### config.mk
export PLATFORM = ihp-sg13g2
export DESIGN_NAME = tuner_phy_ctrl_arb_multi
export DESIGN_NICKNAME = d
export VERILOG_FILES = /design/src/rtl/tuner_phy_ctrl_arb_multi.sv
export SDC_FILE = /design/constraint.sdc
export NUM_CORES = 1
export LEC_CHECK = 0
export BUFFER_PORTS_ARGS = -buffer_cell sg13g2_buf_2
export CORE_UTILIZATION = 40
export CTS_BUF_LIST = sg13g2_buf_8
export DETAILED_ROUTE_END_ITERATION = 8
export GPL_TIMING_DRIVEN = 1
export SLEW_MARGIN = 20
export SYNTH_ARGS = -nofsm -noshare
export SYNTH_HDL_FRONTEND = slang
export SYNTH_SLANG_ARGS = --single-unit
### constraint.sdc
create_clock -name clk -period 1.3 [get_ports clk]
set_input_delay 0.065 -clock clk [delete_from_list [all_inputs] [get_ports clk]]
set_output_delay 0.065 -clock clk [all_outputs]
set_load 0.1 [all_outputs]
### src/rtl/tuner_phy_ctrl_arb_multi.sv
// tuner_phy_ctrl_arb_multi: NUM_CH-way arbiter sequencing shared tuner DAC updates and power detects
module tuner_phy_ctrl_arb_multi #(
   parameter int NUM_CH         = 4,
   parameter int CODE_WIDTH     = 8,
   parameter int PWR_WIDTH      = 8,
   parameter int SETTLE_CYCLES  = 4,
   parameter int DETECT_TIMEOUT = 64,
   parameter int PRIO_MODE      = 0
) (
   input  logic                         clk,
   input  logic                         rst_n,
   input  logic [NUM_CH-1:0]            i_req,
   input  logic [NUM_CH*CODE_WIDTH-1:0] i_code,
   output logic [NUM_CH-1:0]            o_gnt,
   output logic [CODE_WIDTH-1:0]        o_tuner_code,
   output logic                         o_tuner_valid,
   output logic                         o_detect_req,
   input  logic                         i_detect_valid,
   input  logic [PWR_WIDTH-1:0]         i_detect_pwr,
   output logic [NUM_CH-1:0]            o_rsp_valid,
   output logic [CODE_WIDTH-1:0]        o_rsp_code,
   output logic [PWR_WIDTH-1:0]         o_rsp_pwr,
   output logic                         o_rsp_err,
   output logic [1:0]                   o_state
);
   localparam int IW = $clog2(NUM_CH);
   localparam int SW = SETTLE_CYCLES > 0 ? $clog2(SETTLE_CYCLES + 1) : 1;
   localparam int TW = $clog2(DETECT_TIMEOUT + 1);
   typedef enum logic [1:0] {INIT = 2'b00, TUNE = 2'b01, SYNC = 2'b10, COMMIT = 2'b11} state_t;
   state_t                state_q, state_d;
   logic [IW-1:0]         ptr_q, ptr_d, win_q, win_d, sel, base;
   logic [CODE_WIDTH-1:0] code_q, code_d;
   logic [SW-1:0]         settle_q, settle_d;
   logic [TW-1:0]         tmo_q, tmo_d;
   logic [PWR_WIDTH-1:0]  pwr_q, pwr_d;
   logic                  err_q, err_d, any;
   logic [NUM_CH-1:0]     onehot;
   // Pick the first requester at or after base; walking downward lets the smallest offset overwrite
   always_comb begin
      base = PRIO_MODE != 0 ? '0 : ptr_q;
      sel  = '0;
      any  = 1'b0;
      for (int i = NUM_CH - 1; i >= 0; i--) begin
         if (i_req[IW'((int'(base) + i) % NUM_CH)]) begin
            sel = IW'((int'(base) + i) % NUM_CH);
            any = 1'b1;
         end
      end
   end
   // Transaction sequencer: latch winner, update DAC, settle, detect with timeout, respond
   always_comb begin
      state_d  = state_q;
      ptr_d    = ptr_q;
      win_d    = win_q;
      code_d   = code_q;
      settle_d = settle_q;
      tmo_d    = tmo_q;
      pwr_d    = pwr_q;
      err_d    = err_q;
      case (state_q)
         INIT: if (any) begin
            win_d   = sel;
            code_d  = i_code[int'(sel)*CODE_WIDTH +: CODE_WIDTH];
            state_d = TUNE;
         end
         TUNE: begin
            settle_d = SW'(SETTLE_CYCLES);
            tmo_d    = '0;
            state_d  = SYNC;
         end
         SYNC: begin
            if (settle_q != '0) settle_d = settle_q - SW'(1);
            else if (i_detect_valid) begin
               pwr_d   = i_detect_pwr;
               err_d   = 1'b0;
               state_d = COMMIT;
            end else begin
               tmo_d = tmo_q + TW'(1);
               if (tmo_d == TW'(DETECT_TIMEOUT)) begin
                  pwr_d   = '0;
                  err_d   = 1'b1;
                  state_d = COMMIT;
               end
            end
         end
         default: begin
            ptr_d   = int'(win_q) == NUM_CH - 1 ? '0 : win_q + IW'(1);
            state_d = INIT;
         end
      endcase
   end
   // State and datapath registers
   always_ff @(posedge clk or negedge rst_n) begin
      if (!rst_n) begin
         state_q  <= INIT;
         ptr_q    <= '0;
         win_q    <= '0;
         code_q   <= '0;
         settle_q <= '0;
         tmo_q    <= '0;
         pwr_q    <= '0;
         err_q    <= 1'b0;
      end else begin
         state_q  <= state_d;
         ptr_q    <= ptr_d;
         win_q    <= win_d;
         code_q   <= code_d;
         settle_q <= settle_d;
         tmo_q    <= tmo_d;
         pwr_q    <= pwr_d;
         err_q    <= err_d;
      end
   end
   // Outputs decoded from registered state so they are glitch-free per cycle
   always_comb begin
      onehot        = NUM_CH'(1) << win_q;
      o_gnt         = state_q != INIT ? onehot : '0;
      o_rsp_valid   = state_q == COMMIT ? onehot : '0;
      o_rsp_code    = state_q == COMMIT ? code_q : '0;
      o_rsp_pwr     = state_q == COMMIT ? pwr_q : '0;
      o_rsp_err     = state_q == COMMIT ? err_q : 1'b0;
      o_tuner_code  = code_q;
      o_tuner_valid = state_q == TUNE;
      o_detect_req  = state_q == SYNC && settle_q == '0;
      o_state       = state_q;
   end
endmodule

==> results by group, run 1 <==
Synth
  – Top-count cell post-synth: dfrbpq_1
  – Syn Area/Cell: 14.6 µm²
  – Mapped Cells: 284
  – Post-synth top cells: dfrbpq_1 (33), inv_1 (25), nand2_1 (21)
  – Share of the synthesized area in the top cell type: 39.1%
  – Area leader, netlist: dfrbpq_1
  – Synth warn: 1
  – Synth Net Count: 331
  – Synthesized flop and latch total: 33
  – Dominant synthesized flop cell: dfrbpq_1
  – Post-synthesis cell area: 4140 µm²
  – Synth unique cells: 34
  – Sequential area share after synthesis: 39.1%
  – Top cells by area, synth: dfrbpq_1 (39%), and2_1 (4.4%), mux2_1 (4.4%)

Timing
  – Tcrit/Tclk final: 92.1%
  – Slew Limit Fails: 0
  – Final setup fails: 0
  – Worst slew margin: 89.0%
  – RSZ-0062 raised after global routing: no
  – Max Clock Freq: 835 MHz
  – Tmin final: 1.20 ns
  – Clk_skew: 0.00196 ns
  – Actual slew at the worst max-slew pin: 0.277 ns
  – Max-fanout violation count: 0
  – Final Hold Vio Count: 0

Placed design
  – Global placement routability congestion: 0.556
  – IO buf count: 83
  – Number of instances in the placed design: 378
  – DP HPWL: 7.91 mm

Run
  – Max cap viols: 0

Power and ir drop
  – VDD IR max: 0.00804 V
  – Power per cell area: 1110 nW/µm²
  – Leak Pwr: 315 nW
  – Total design power: 6.14 mW

Finish
  – Post-route insts no fill: 396
  – Seq. cell area: 1620 µm²
  – Final Net Count: 438
  – Layout area overhead: 33.7%
  – Multi-input logic area: 2240 µm²
  – Proportion of layout cells with a drive suffix above 1: 31.1%
  – Antenna Cells: 0
  – Filler cells: 570

Hold path
  – Hold Path Class: primary input to flop

Route
  – WL Metal3: 4.33 mm
  – Metal4 wire len: 145 µm
  – Final Routed Wirelength: 9.85 mm
  – DR WL/cell: 24.9 µm
  – Pre-Repair DR Iteration Count: 4
  – Vias: 2320
  – DRC: 0
  – Post-route ant nets: 0
  – Starting DRT DRC Count: 185
  – Wire length on Metal2: 5.38 mm
  – Via-to-Cell Ratio: 5.86

Global routing
  – GR Overflow Total: 0
  – First-pass GRT wire length: 15.2 mm
  – Largest net degree at the start of global routing: 9
  – Vias in the first global route: 2397
  – Initial antenna violation count: 0
  – GRT Total Usage: 7.33%

Clocking
  – CTS H-Tree Depth: 3
  – Post-CTS Hold Buffers: 0
  – Clk slew on worst S/H paths: 0.03 ns
  – Insertion delay to the later sink of the worst-skew pair: 0.17 ns
  – CTS tree: built
  – CTS max path bufs: 2
  – Root Driver: buf_8
  – Clk sinks: 33
  – CTS buffer count: 9

Setup path
  – CP Cell Sequence: buf_1 > and2_2 > buf_4 > buf_1 > and2_1 > buf_16
  – WP data required: 1.24 ns
  – Largest fanout on the critical path: 8
  – Critical path depth in cells: 6
  – CP Buf/Inv Count: 4
  – Crit path to: o_rsp_code[3]
  – Kind of critical path: flop to output port
  – Worst path max stage delay: 0.21 ns
  – FF-to-FF End: o_tuner_code[7]
  – Register-to-register setup slack: 0.11 ns
  – Crit path launch: o_state[1]
  – Critical path startpoint category: flop
  – Arrival @ worst endpoint: 1.13 ns
  – Most common cell type on the critical path: buf_1
  – Kind of cell adding the most delay to the critical path: buffers and inverters
  – Slowest cell on the critical path: dfrbpq_2
  – Launch point of the worst reg-to-reg path: base[1]
  – FF-to-FF path depth: 6
  – Worst setup EP type: output port

Die
  – Die Area: 18700 µm²
  – Core ar.: 9950 µm²
  – IO Pins: 84
  – Die width: 137 µm
  – Well Taps: 0
  – # rows: 26
  – Die Y: 137 µm
  – Initial Utilization: 41.5%

Outcome
  – Outcome: finished, final reports clean
-- layout by cell type (no fill, tap or decap), drive strengths merged --
| cell | count |
|---|---|
| a21o | 12 |
| a21oi | 14 |
| a221oi | 6 |
| a22oi | 10 |
| and2 | 20 |
| and3 | 1 |
| and4 | 3 |
| buf | 123 |
| dfrbpq | 33 |
| inv | 33 |
| mux2 | 10 |
| nand2 | 22 |
| nand2b | 14 |
| nand3 | 13 |
| nand3b | 1 |
| nand4 | 15 |
| nor2 | 13 |
| nor2b | 9 |
| nor3 | 5 |
| nor4 | 4 |
| o21ai | 17 |
| or2 | 5 |
| or4 | 11 |
| xor2 | 2 |
-- cell families after synthesis --
group | Yosys count | share of synthesized area (%)
AND/OR/NAND/NOR | 136 | 32.6
buffers and inverters | 44 | 8.03
flip-flops | 33 | 39.1
multiplexers | 10 | 4.39
XOR/XNOR | 2 | 0.702
AO/OA/AOI/OAI | 59 | 15.2
-- worst min-delay path by stage --
stage                         start  endpoint  slack [ns]  depth (start not counted)
floorplan                     rst_n   base[0]        0.16                          0
global placement    i_detect_pwr[1]  pwr_q[1]        0.25                          3
detailed placement  i_detect_pwr[6]  pwr_q[6]        0.25                          3
CTS                 i_detect_pwr[5]  pwr_q[5]        0.07                          3
global route        i_detect_pwr[6]  pwr_q[6]        0.08                          3
finish              i_detect_pwr[5]  pwr_q[5]        0.08                          3
-- repair_timing --
action	in CTS	in global routing
setup endpoints to repair	1	4
setup buffers	0	2
gates resized for setup	1	1
pin swaps	0	2
cloned	0	0
endpoints found under the hold margin	0	0
-- cell type report --
type / count / share of cell area [%]
Clock buffer: 9 / 3.84
Clock inverter: 7 / 0.689
Inverter: 26 / 2.59
Multi-Input combinational cell: 207 / 40.4
Sequential cell: 33 / 29.3
Timing Repair Buffer: 114 / 23.1
-- registers in the layout, summed over array words and instances, names as in the netlist --
name	flops
base	2
o_state	2
win_q	2
o_tuner_code	8
err_q	1
pwr_q	8
settle_q	3
tmo_q	7
-- routing by layer --
metal | GRT usage (%) | share of wire, % | vias up
Metal3 | 11.5 | 44 | 36
Metal5 | 0 | 0 | -
Metal1 | - | - | 1242
Metal2 | 18.7 | 55 | 1042
Metal4 | 0 | 1.5 | 0
-- worst reg2reg max path, stage by stage (launching register included) --
cell and delay [ns]:
dfrbpq_1 0.24, nand2b_2 0.13, a21o_1 0.12, buf_1 0.15, nand3_1 0.18, nand4_1 0.09, nand4_1 0.13
-- power breakdown --
part           internal, mW  switching (mW)
clock network         0.523           0.303
registers              1.94           0.214
logic                 0.988            2.17
-- through the flow --
| stage | util, % | worst slack, ns | TNS [ns] | hold WS [ns] | instance area [µm²] |
|---|---|---|---|---|---|
| 2_1_floorplan | - | -0.299 | -3.05 | 0.162 | 4200 |
| 3_3_place_gp | 52.8 | 0.155 | 0 | 0.251 | 5260 |
| 3_5_place_dp | 52.8 | 0.105 | 0 | 0.254 | 5260 |
| 4_1_cts | 55.4 | 0.0450 | 0 | 0.0729 | 5510 |
| 5_1_grt | 55.5 | 0.0198 | 0 | 0.0752 | 5530 |
| 6_report | 55.5 | 0.103 | 0 | 0.0822 | 5530 |
Note: power is estimated with default switching activity, not from simulation.
==> run 2, diff against run 1 <==
--- a/config.mk
+++ b/config.mk
@@ -9,7 +9,8 @@
 export CORE_UTILIZATION = 40
 export CTS_BUF_LIST = sg13g2_buf_8
 export DETAILED_ROUTE_END_ITERATION = 8
-export GPL_TIMING_DRIVEN = 1
+export GPL_TIMING_DRIVEN = 0
+export HOLD_SLACK_MARGIN = 0.15
 export SLEW_MARGIN = 20
 export SYNTH_ARGS = -nofsm -noshare
 export SYNTH_HDL_FRONTEND = slang
==> run 2 against run 1 <==
Compared with the run above:
- cell count increased by 10%
- wire length increased by 8.3%
- critical path depth rose by 2
- flip-flop and latch count is the same
- clock power is essentially flat
- combinational power is 6.3% higher
- clock skew up 0.0012 ns
- sequential share of layout area shrank 2.1 points
- die area stayed put
- critical path type is now flop to flop
- critical endpoint is now o_tuner_code[7]
- highest routed layer unchanged
==> results by group, run 2 (synthesis gave the netlist of run 1 again) <==
Clocking
  – CTS H-Tree Depth: 3 (unchanged)
  – Clk sinks: 33 (unchanged)
  – CTS buffer count: 9 (unchanged)
  – CTS tree: built
  – Insertion delay to the later sink of the worst-skew pair: 0.17 ns (about the same)
  – Root Driver: buf_8
  – Clk slew on worst S/H paths: 0.03 ns (about the same)
  – CTS max path bufs: 2 (unchanged)

Finish
  – Final instance area: 5970 µm² (+8.1%)
  – Proportion of layout cells with a drive suffix above 1: 35.6% (+4.5 points)
  – Commonest non-fill, non-tap cell in the layout: buf_2
  – Layout area overhead: 44.5%
  – Most frequent cells in the layout: buf_2 (88), inv_1 (32), buf_1 (29), dfrbpq_1 (29), buf_8 (23)
  – Final Net Count: 478 (+9.1%)
  – Antenna Cells: 0 (unchanged)

Timing
  – Hold WS: 0.208 ns (+0.126 ns)
  – Slew Limit Fails: 0 (unchanged)
  – Tcrit/Tclk final: 94.9% (+2.8 points)
  – Worst slew margin: 89.4% (+0.43 points)
  – Setup TNS: 0 ns (unchanged)
  – Clk_skew: 0.00315 ns (+0.00119 ns)
  – Max-fanout violation count: 0 (unchanged)
  – Tmin final: 1.23 ns (+0.0361 ns)
  – Max Clock Freq: 811 MHz (-2.9%)
  – Setup ws final: 0.0665 ns (-0.0361 ns)
  – Final Hold Vio Count: 0 (unchanged)
  – Actual slew at the worst max-slew pin: 0.266 ns (-0.0109 ns)
  – Final setup fails: 0 (unchanged)

Route
  – Post-route ant nets: 0 (unchanged)
  – Wire length on Metal2: 6.01 mm (+12%)
  – Pre-Repair DR Iteration Count: 4 (unchanged)
  – Vias: 2545 (+9.7%)
  – Starting DRT DRC Count: 156 (-16%)
  – Final Routed Wirelength: 10.7 mm (+8.3%)
  – Via-to-Cell Ratio: 5.84 (-0.37%)
  – DRC: 0 (unchanged)
  – Metal4 wire len: 200 µm (+38%)
  – WL Metal3: 4.45 mm (+2.8%)
  – DR WL/cell: 24.5 µm (-1.7%)

Setup path
  – Worst setup EP type: flop
  – CP Cell Sequence: mux2_1 > buf_4 > buf_4 > nand2_2 > buf_4 > nand3_1 > nand4_1 > nand4_1
  – Worst path max stage delay: 0.23 ns (+0.02 ns)
  – Launch point of the worst reg-to-reg path: base[1]
  – Most common cell type on the critical path: buf_4
  – Critical path startpoint category: flop
  – Crit path to: o_tuner_code[7]
  – Slowest cell on the critical path: dfrbpq_2
  – FF-to-FF End: o_tuner_code[7]
  – Register-to-register setup slack: 0.07 ns (-0.04 ns)
  – WP data required: 1.33 ns (+0.09 ns)
  – FF-to-FF path depth: 8 (+2)
  – Largest fanout on the critical path: 8 (unchanged)
  – Crit path launch: base[1]
  – Arrival @ worst endpoint: 1.26 ns (+0.13 ns)
  – Kind of critical path: flop to flop

Placed design
  – Placed inst area: 5120 µm² (-2.7%)
  – DP HPWL: 7.95 mm (+0.58%)
  – DP Worst Slack: -0.252 ns (-0.357 ns)
  – IO buf count: 83 (unchanged)
  – Global placement routability congestion: 0.571 (+2.7%)

Power and ir drop
  – Leak Pwr: 291 nW (-7.8%)
  – VDD IR max: 0.0201 V (+150%)
  – Power per cell area: 1070 nW/µm² (-4.0%)

Outcome
  – Outcome: finished, final reports clean

Die
  – Initial Utilization: 41.5% (unchanged)
  – IO Pins: 84 (unchanged)
  – Die width: 137 µm (unchanged)
  – Core ar.: 9950 µm² (unchanged)
  – Well Taps: 0 (unchanged)
  – # rows: 26 (unchanged)
  – Die Y: 137 µm (unchanged)
  – Die Area: 18700 µm² (unchanged)

Global routing
  – Vias in the first global route: 2529 (+5.5%)
  – GR Overflow Total: 0 (unchanged)
  – GRT Total Usage: 7.66% (+0.33 points)
  – First-pass GRT wire length: 15.8 mm (+3.9%)
  – Initial antenna violation count: 0 (unchanged)
  – Largest net degree at the start of global routing: 9 (unchanged)

Hold path
  – Hold Path Class: primary input to flop

Run
  – Max cap viols: 0 (unchanged)
==> run 2: cell count changes in the layout (fill, tap and decap cells not counted), moves of 8 or more <==
| cell | previous run | this run |
|---|---|---|
| buf_4 | 1 | 9 |
| buf_16 | 8 | 0 |
| buf_2 | 76 | 88 |
| buf_8 | 9 | 23 |
| dlygate4sd3_1 | 0 | 14 |
==> run 2: through the flow <==
step / util, % / power (mW) / instances
after floorplan: - / 4.47 / 284
after global placement: 49.8 / 5.09 / 367
after detailed placement: 51.4 / 5.20 / 389
after CTS: 58.3 / 6.25 / 423
after global routing: 60.0 / 6.68 / 436
final: 60.0 / 6.37 / 436
==> run 2: power by group <==
part           internal [mW]  switching [mW]
registers               1.95           0.237
logic                   1.14            2.22
clock network          0.523           0.300
==> run 2: area by class of cell <==
cell class,count,area (µm²)
Inverter,26,147
Clock inverter,7,38.1
Multi-Input combinational cell,207,2260
Fill cell,560,3980
Clock buffer,9,212
Sequential cell,33,1620
Timing Repair Buffer,137,1500
Buffer,17,200
==> run 2: critical path: cells and delay by family, from the launching register on <==
family,cells,cell delay [ns]
DFF,1,0.23
buffers and inverters,3,0.28
muxes,1,0.18
and+or+nand+nor,4,0.41
==> run 2: routing by layer <==
| metal | share of wire, % | track usage [%] | up-vias |
|---|---|---|---|
| Metal1 | - | - | 1332 |
| Metal2 | 56 | 19.8 | 1166 |
| Metal3 | 42 | 11.7 | 47 |
| Metal4 | 1.9 | 0 | 0 |
| Metal5 | 0 | 0 | - |
==> run 2: repair_timing <==
item                                   4_1_cts  5_1_grt
resized for setup                           32       14
pin swaps                                    4        6
hold buffers                                14        0
setup endpoints to repair                   30       32
setup buffers                                5       13
endpoints found under the hold margin       11        0
==> run 2: how the worst min path moves through the flow <==
stage / start / to / slack [ns] / depth (start not counted)
CTS: i_detect_valid / tmo_q[0] / 0.20 / 3
global placement: i_detect_pwr[7] / pwr_q[7] / 0.25 / 3
global route: i_detect_valid / tmo_q[0] / 0.21 / 3
floorplan: rst_n / base[0] / 0.16 / 0
finish: i_code[11] / o_tuner_code[3] / 0.21 / 4
detailed placement: i_detect_pwr[7] / pwr_q[7] / 0.26 / 3
==> run 3, diff against run 2 <==
--- a/config.mk
+++ b/config.mk
@@ -6,11 +6,14 @@
 export NUM_CORES = 1
 export LEC_CHECK = 0
 export BUFFER_PORTS_ARGS = -buffer_cell sg13g2_buf_2
-export CORE_UTILIZATION = 40
+export CELL_PAD_IN_SITES_DETAIL_PLACEMENT = 1
+export CELL_PAD_IN_SITES_GLOBAL_PLACEMENT = 2
+export CORE_UTILIZATION = 32
 export CTS_BUF_LIST = sg13g2_buf_8
 export DETAILED_ROUTE_END_ITERATION = 8
 export GPL_TIMING_DRIVEN = 0
 export HOLD_SLACK_MARGIN = 0.15
+export PLACE_DENSITY_LB_ADDON = 0.1
 export SLEW_MARGIN = 20
 export SYNTH_ARGS = -nofsm -noshare
 export SYNTH_HDL_FRONTEND = slang
==> run 3 against run 2 <==
Compared with the run above:
- register-to-register slack got worse by 0.02 ns
- clock power fell by 0.5%
- setup slack got worse by 0.023 ns
- clock skew decreased by 0.00073 ns
- sequential share of layout area fell by 0.61 points
- first-iteration DRC count shrank 24%
- cell count grew 1.6%
- via count shrank 1.5%
- die area increased by 18%
- critical path depth is 1 higher
- non-clock buffer count grew 7
- global-route usage fell by 0.29 points
==> results by group, run 3 (synthesis gave the netlist of run 1 again) <==
Timing
  – Actual slew at the worst max-slew pin: 0.283 ns (+0.0168 ns)
  – Final Hold Vio Count: 0 (unchanged)
  – Worst slew margin: 88.7% (-0.67 points)
  – Clk_skew: 0.00242 ns (-0.000730 ns)
  – Slew Limit Fails: 0 (unchanged)
  – Setup TNS: 0 ns (unchanged)
  – Max Clock Freq: 796 MHz (-1.8%)
  – Tcrit/Tclk final: 96.6% (+1.8 points)
  – Tmin final: 1.26 ns (+0.0229 ns)
  – Max-fanout violation count: 0 (unchanged)
  – Final setup fails: 0 (unchanged)

Route
  – Final Routed Wirelength: 12.0 mm (+12%)
  – Pre-Repair DR Iteration Count: 4 (unchanged)
  – Via-to-Cell Ratio: 5.66 (-3.0%)
  – Starting DRT DRC Count: 119 (-24%)
  – Vias: 2507 (-1.5%)
  – Post-route ant nets: 0 (unchanged)
  – DR WL/cell: 27.1 µm (+11%)
  – DRC: 0 (unchanged)

Power and ir drop
  – Power per cell area: 1060 nW/µm² (-0.47%)
  – VDD IR max: 0.0129 V (-36%)
  – Leak Pwr: 402 nW (+38%)

Finish
  – Final Net Count: 485 (+1.5%)
  – Post-route insts no fill: 443 (+1.6%)
  – Proportion of layout cells with a drive suffix above 1: 35.2% (-0.34 points)
  – Commonest non-fill, non-tap cell in the layout: buf_2
  – Antenna Cells: 0 (unchanged)
  – Layout area overhead: 47.8%
  – Most frequent cells in the layout: buf_2 (85), buf_1 (34), inv_1 (32)

Die
  – Core ar.: 12400 µm² (+25%)
  – Die width: 149 µm (+8.8%)
  – Die Y: 149 µm (+8.8%)
  – Well Taps: 0 (unchanged)
  – # rows: 29 (+12%)
  – Initial Utilization: 33.3% (-8.2 points)
  – Die Area: 22100 µm² (+18%)
  – IO Pins: 84 (unchanged)

Global routing
  – Largest net degree at the start of global routing: 9 (unchanged)
  – GR Overflow Total: 0 (unchanged)
  – GRT Total Usage: 7.37% (-0.29 points)
  – First-pass GRT wire length: 18.3 mm (+16%)
  – Vias in the first global route: 2700 (+6.8%)
  – Initial antenna violation count: 0 (unchanged)

Setup path
  – Critical path startpoint category: flop
  – Arrival @ worst endpoint: 1.30 ns (+0.04 ns)
  – WP data required: 1.34 ns (about the same)
  – Worst setup EP type: flop
  – Largest fanout on the critical path: 8 (unchanged)
  – Kind of critical path: flop to flop

Placed design
  – Number of instances in the placed design: 389 (unchanged)
  – Global placement routability congestion: 0.520 (-8.9%)
  – DP HPWL: 9.22 mm (+16%)
  – IO buf count: 83 (unchanged)

Clocking
  – Clk slew on worst S/H paths: 0.03 ns (about the same)
  – CTS max path bufs: 2 (unchanged)
  – Clk sinks: 33 (unchanged)
  – CTS buffer count: 9 (unchanged)
  – Insertion delay to the later sink of the worst-skew pair: 0.17 ns (about the same)
  – CTS tree: built
  – CTS H-Tree Depth: 3 (unchanged)
  – Root Driver: buf_8

Outcome
  – Outcome: finished, final reports clean

Run
  – Max cap viols: 0 (unchanged)

Hold path
  – Hold Path Class: primary input to flop
## run 3: final cells by class
cell class | count | area (µm²)
fill | 890 | 6310
multi-input combinational | 207 | 2250
timing repair buffer | 144 | 1640
sequential | 33 | 1620
clock buffer | 9 | 212
buffer | 17 | 200
inverter | 26 | 147
clock inverter | 7 | 38.1
## run 3: routing by layer
layer | vias up | wire [µm] | track usage, %
Metal1 | 1333 | - | -
Metal2 | 1150 | 7020 | 19.9
Metal3 | 24 | 4840 | 10.6
Metal4 | 0 | 126 | 0
Metal5 | - | 0 | 0
## run 3: repair_timing
action | in CTS | in global routing
pin swaps | 5 | 10
resized for setup | 41 | 18
hold buffers | 14 | 0
hold endpoints to repair | 11 | 0
endpoints found under the setup margin | 37 | 24
setup buffers | 8 | 17
## run 3: power breakdown
| group | switching, mW | internal [mW] |
|---|---|---|
| sequential | 0.235 | 1.95 |
| combinational | 2.26 | 1.22 |
| clock | 0.297 | 0.523 |
## run 3: worst max-delay path: stages, from the launching register on
cell,delay (ns)
dfrbpq_2,0.21
nand2b_2,0.11
buf_8,0.08
a21o_1,0.12
buf_8,0.09
buf_16,0.07
and3_1,0.13
buf_8,0.09
nand4_1,0.15
nand4_1,0.07
## run 3: worst paths after layout
path	from	endpoint	slack, ns	depth (start not counted)
max reg2reg	base[1]	o_tuner_code[6]	0.04	9
max	base[1]	o_tuner_code[6]	0.04	9
min	i_detect_valid	tmo_q[0]	0.20	3
min in group asynchronous	rst_n	tmo_q[6]	0.26	2
min reg2reg	err_q	err_q	0.28	2
max in group asynchronous	rst_n	pwr_q[3]	0.63	3
## run 3: through the flow
| stage | worst slack, ns | power (mW) | hold WS [ns] | utilization (%) | area (µm²) |
|---|---|---|---|---|---|
| 4_1_cts | 0.00161 | 6.37 | 0.190 | 47.3 | 5880 |
| 5_1_grt | -0.00369 | 6.85 | 0.200 | 49.2 | 6110 |
| 3_3_place_gp | -0.0999 | 5.14 | 0.251 | 39.9 | 4960 |
| 6_report | 0.0436 | 6.49 | 0.200 | 49.2 | 6110 |
| 3_5_place_dp | -0.306 | 5.26 | 0.258 | 41.2 | 5120 |
| 2_1_floorplan | -0.299 | 4.47 | 0.162 | - | 4200 |
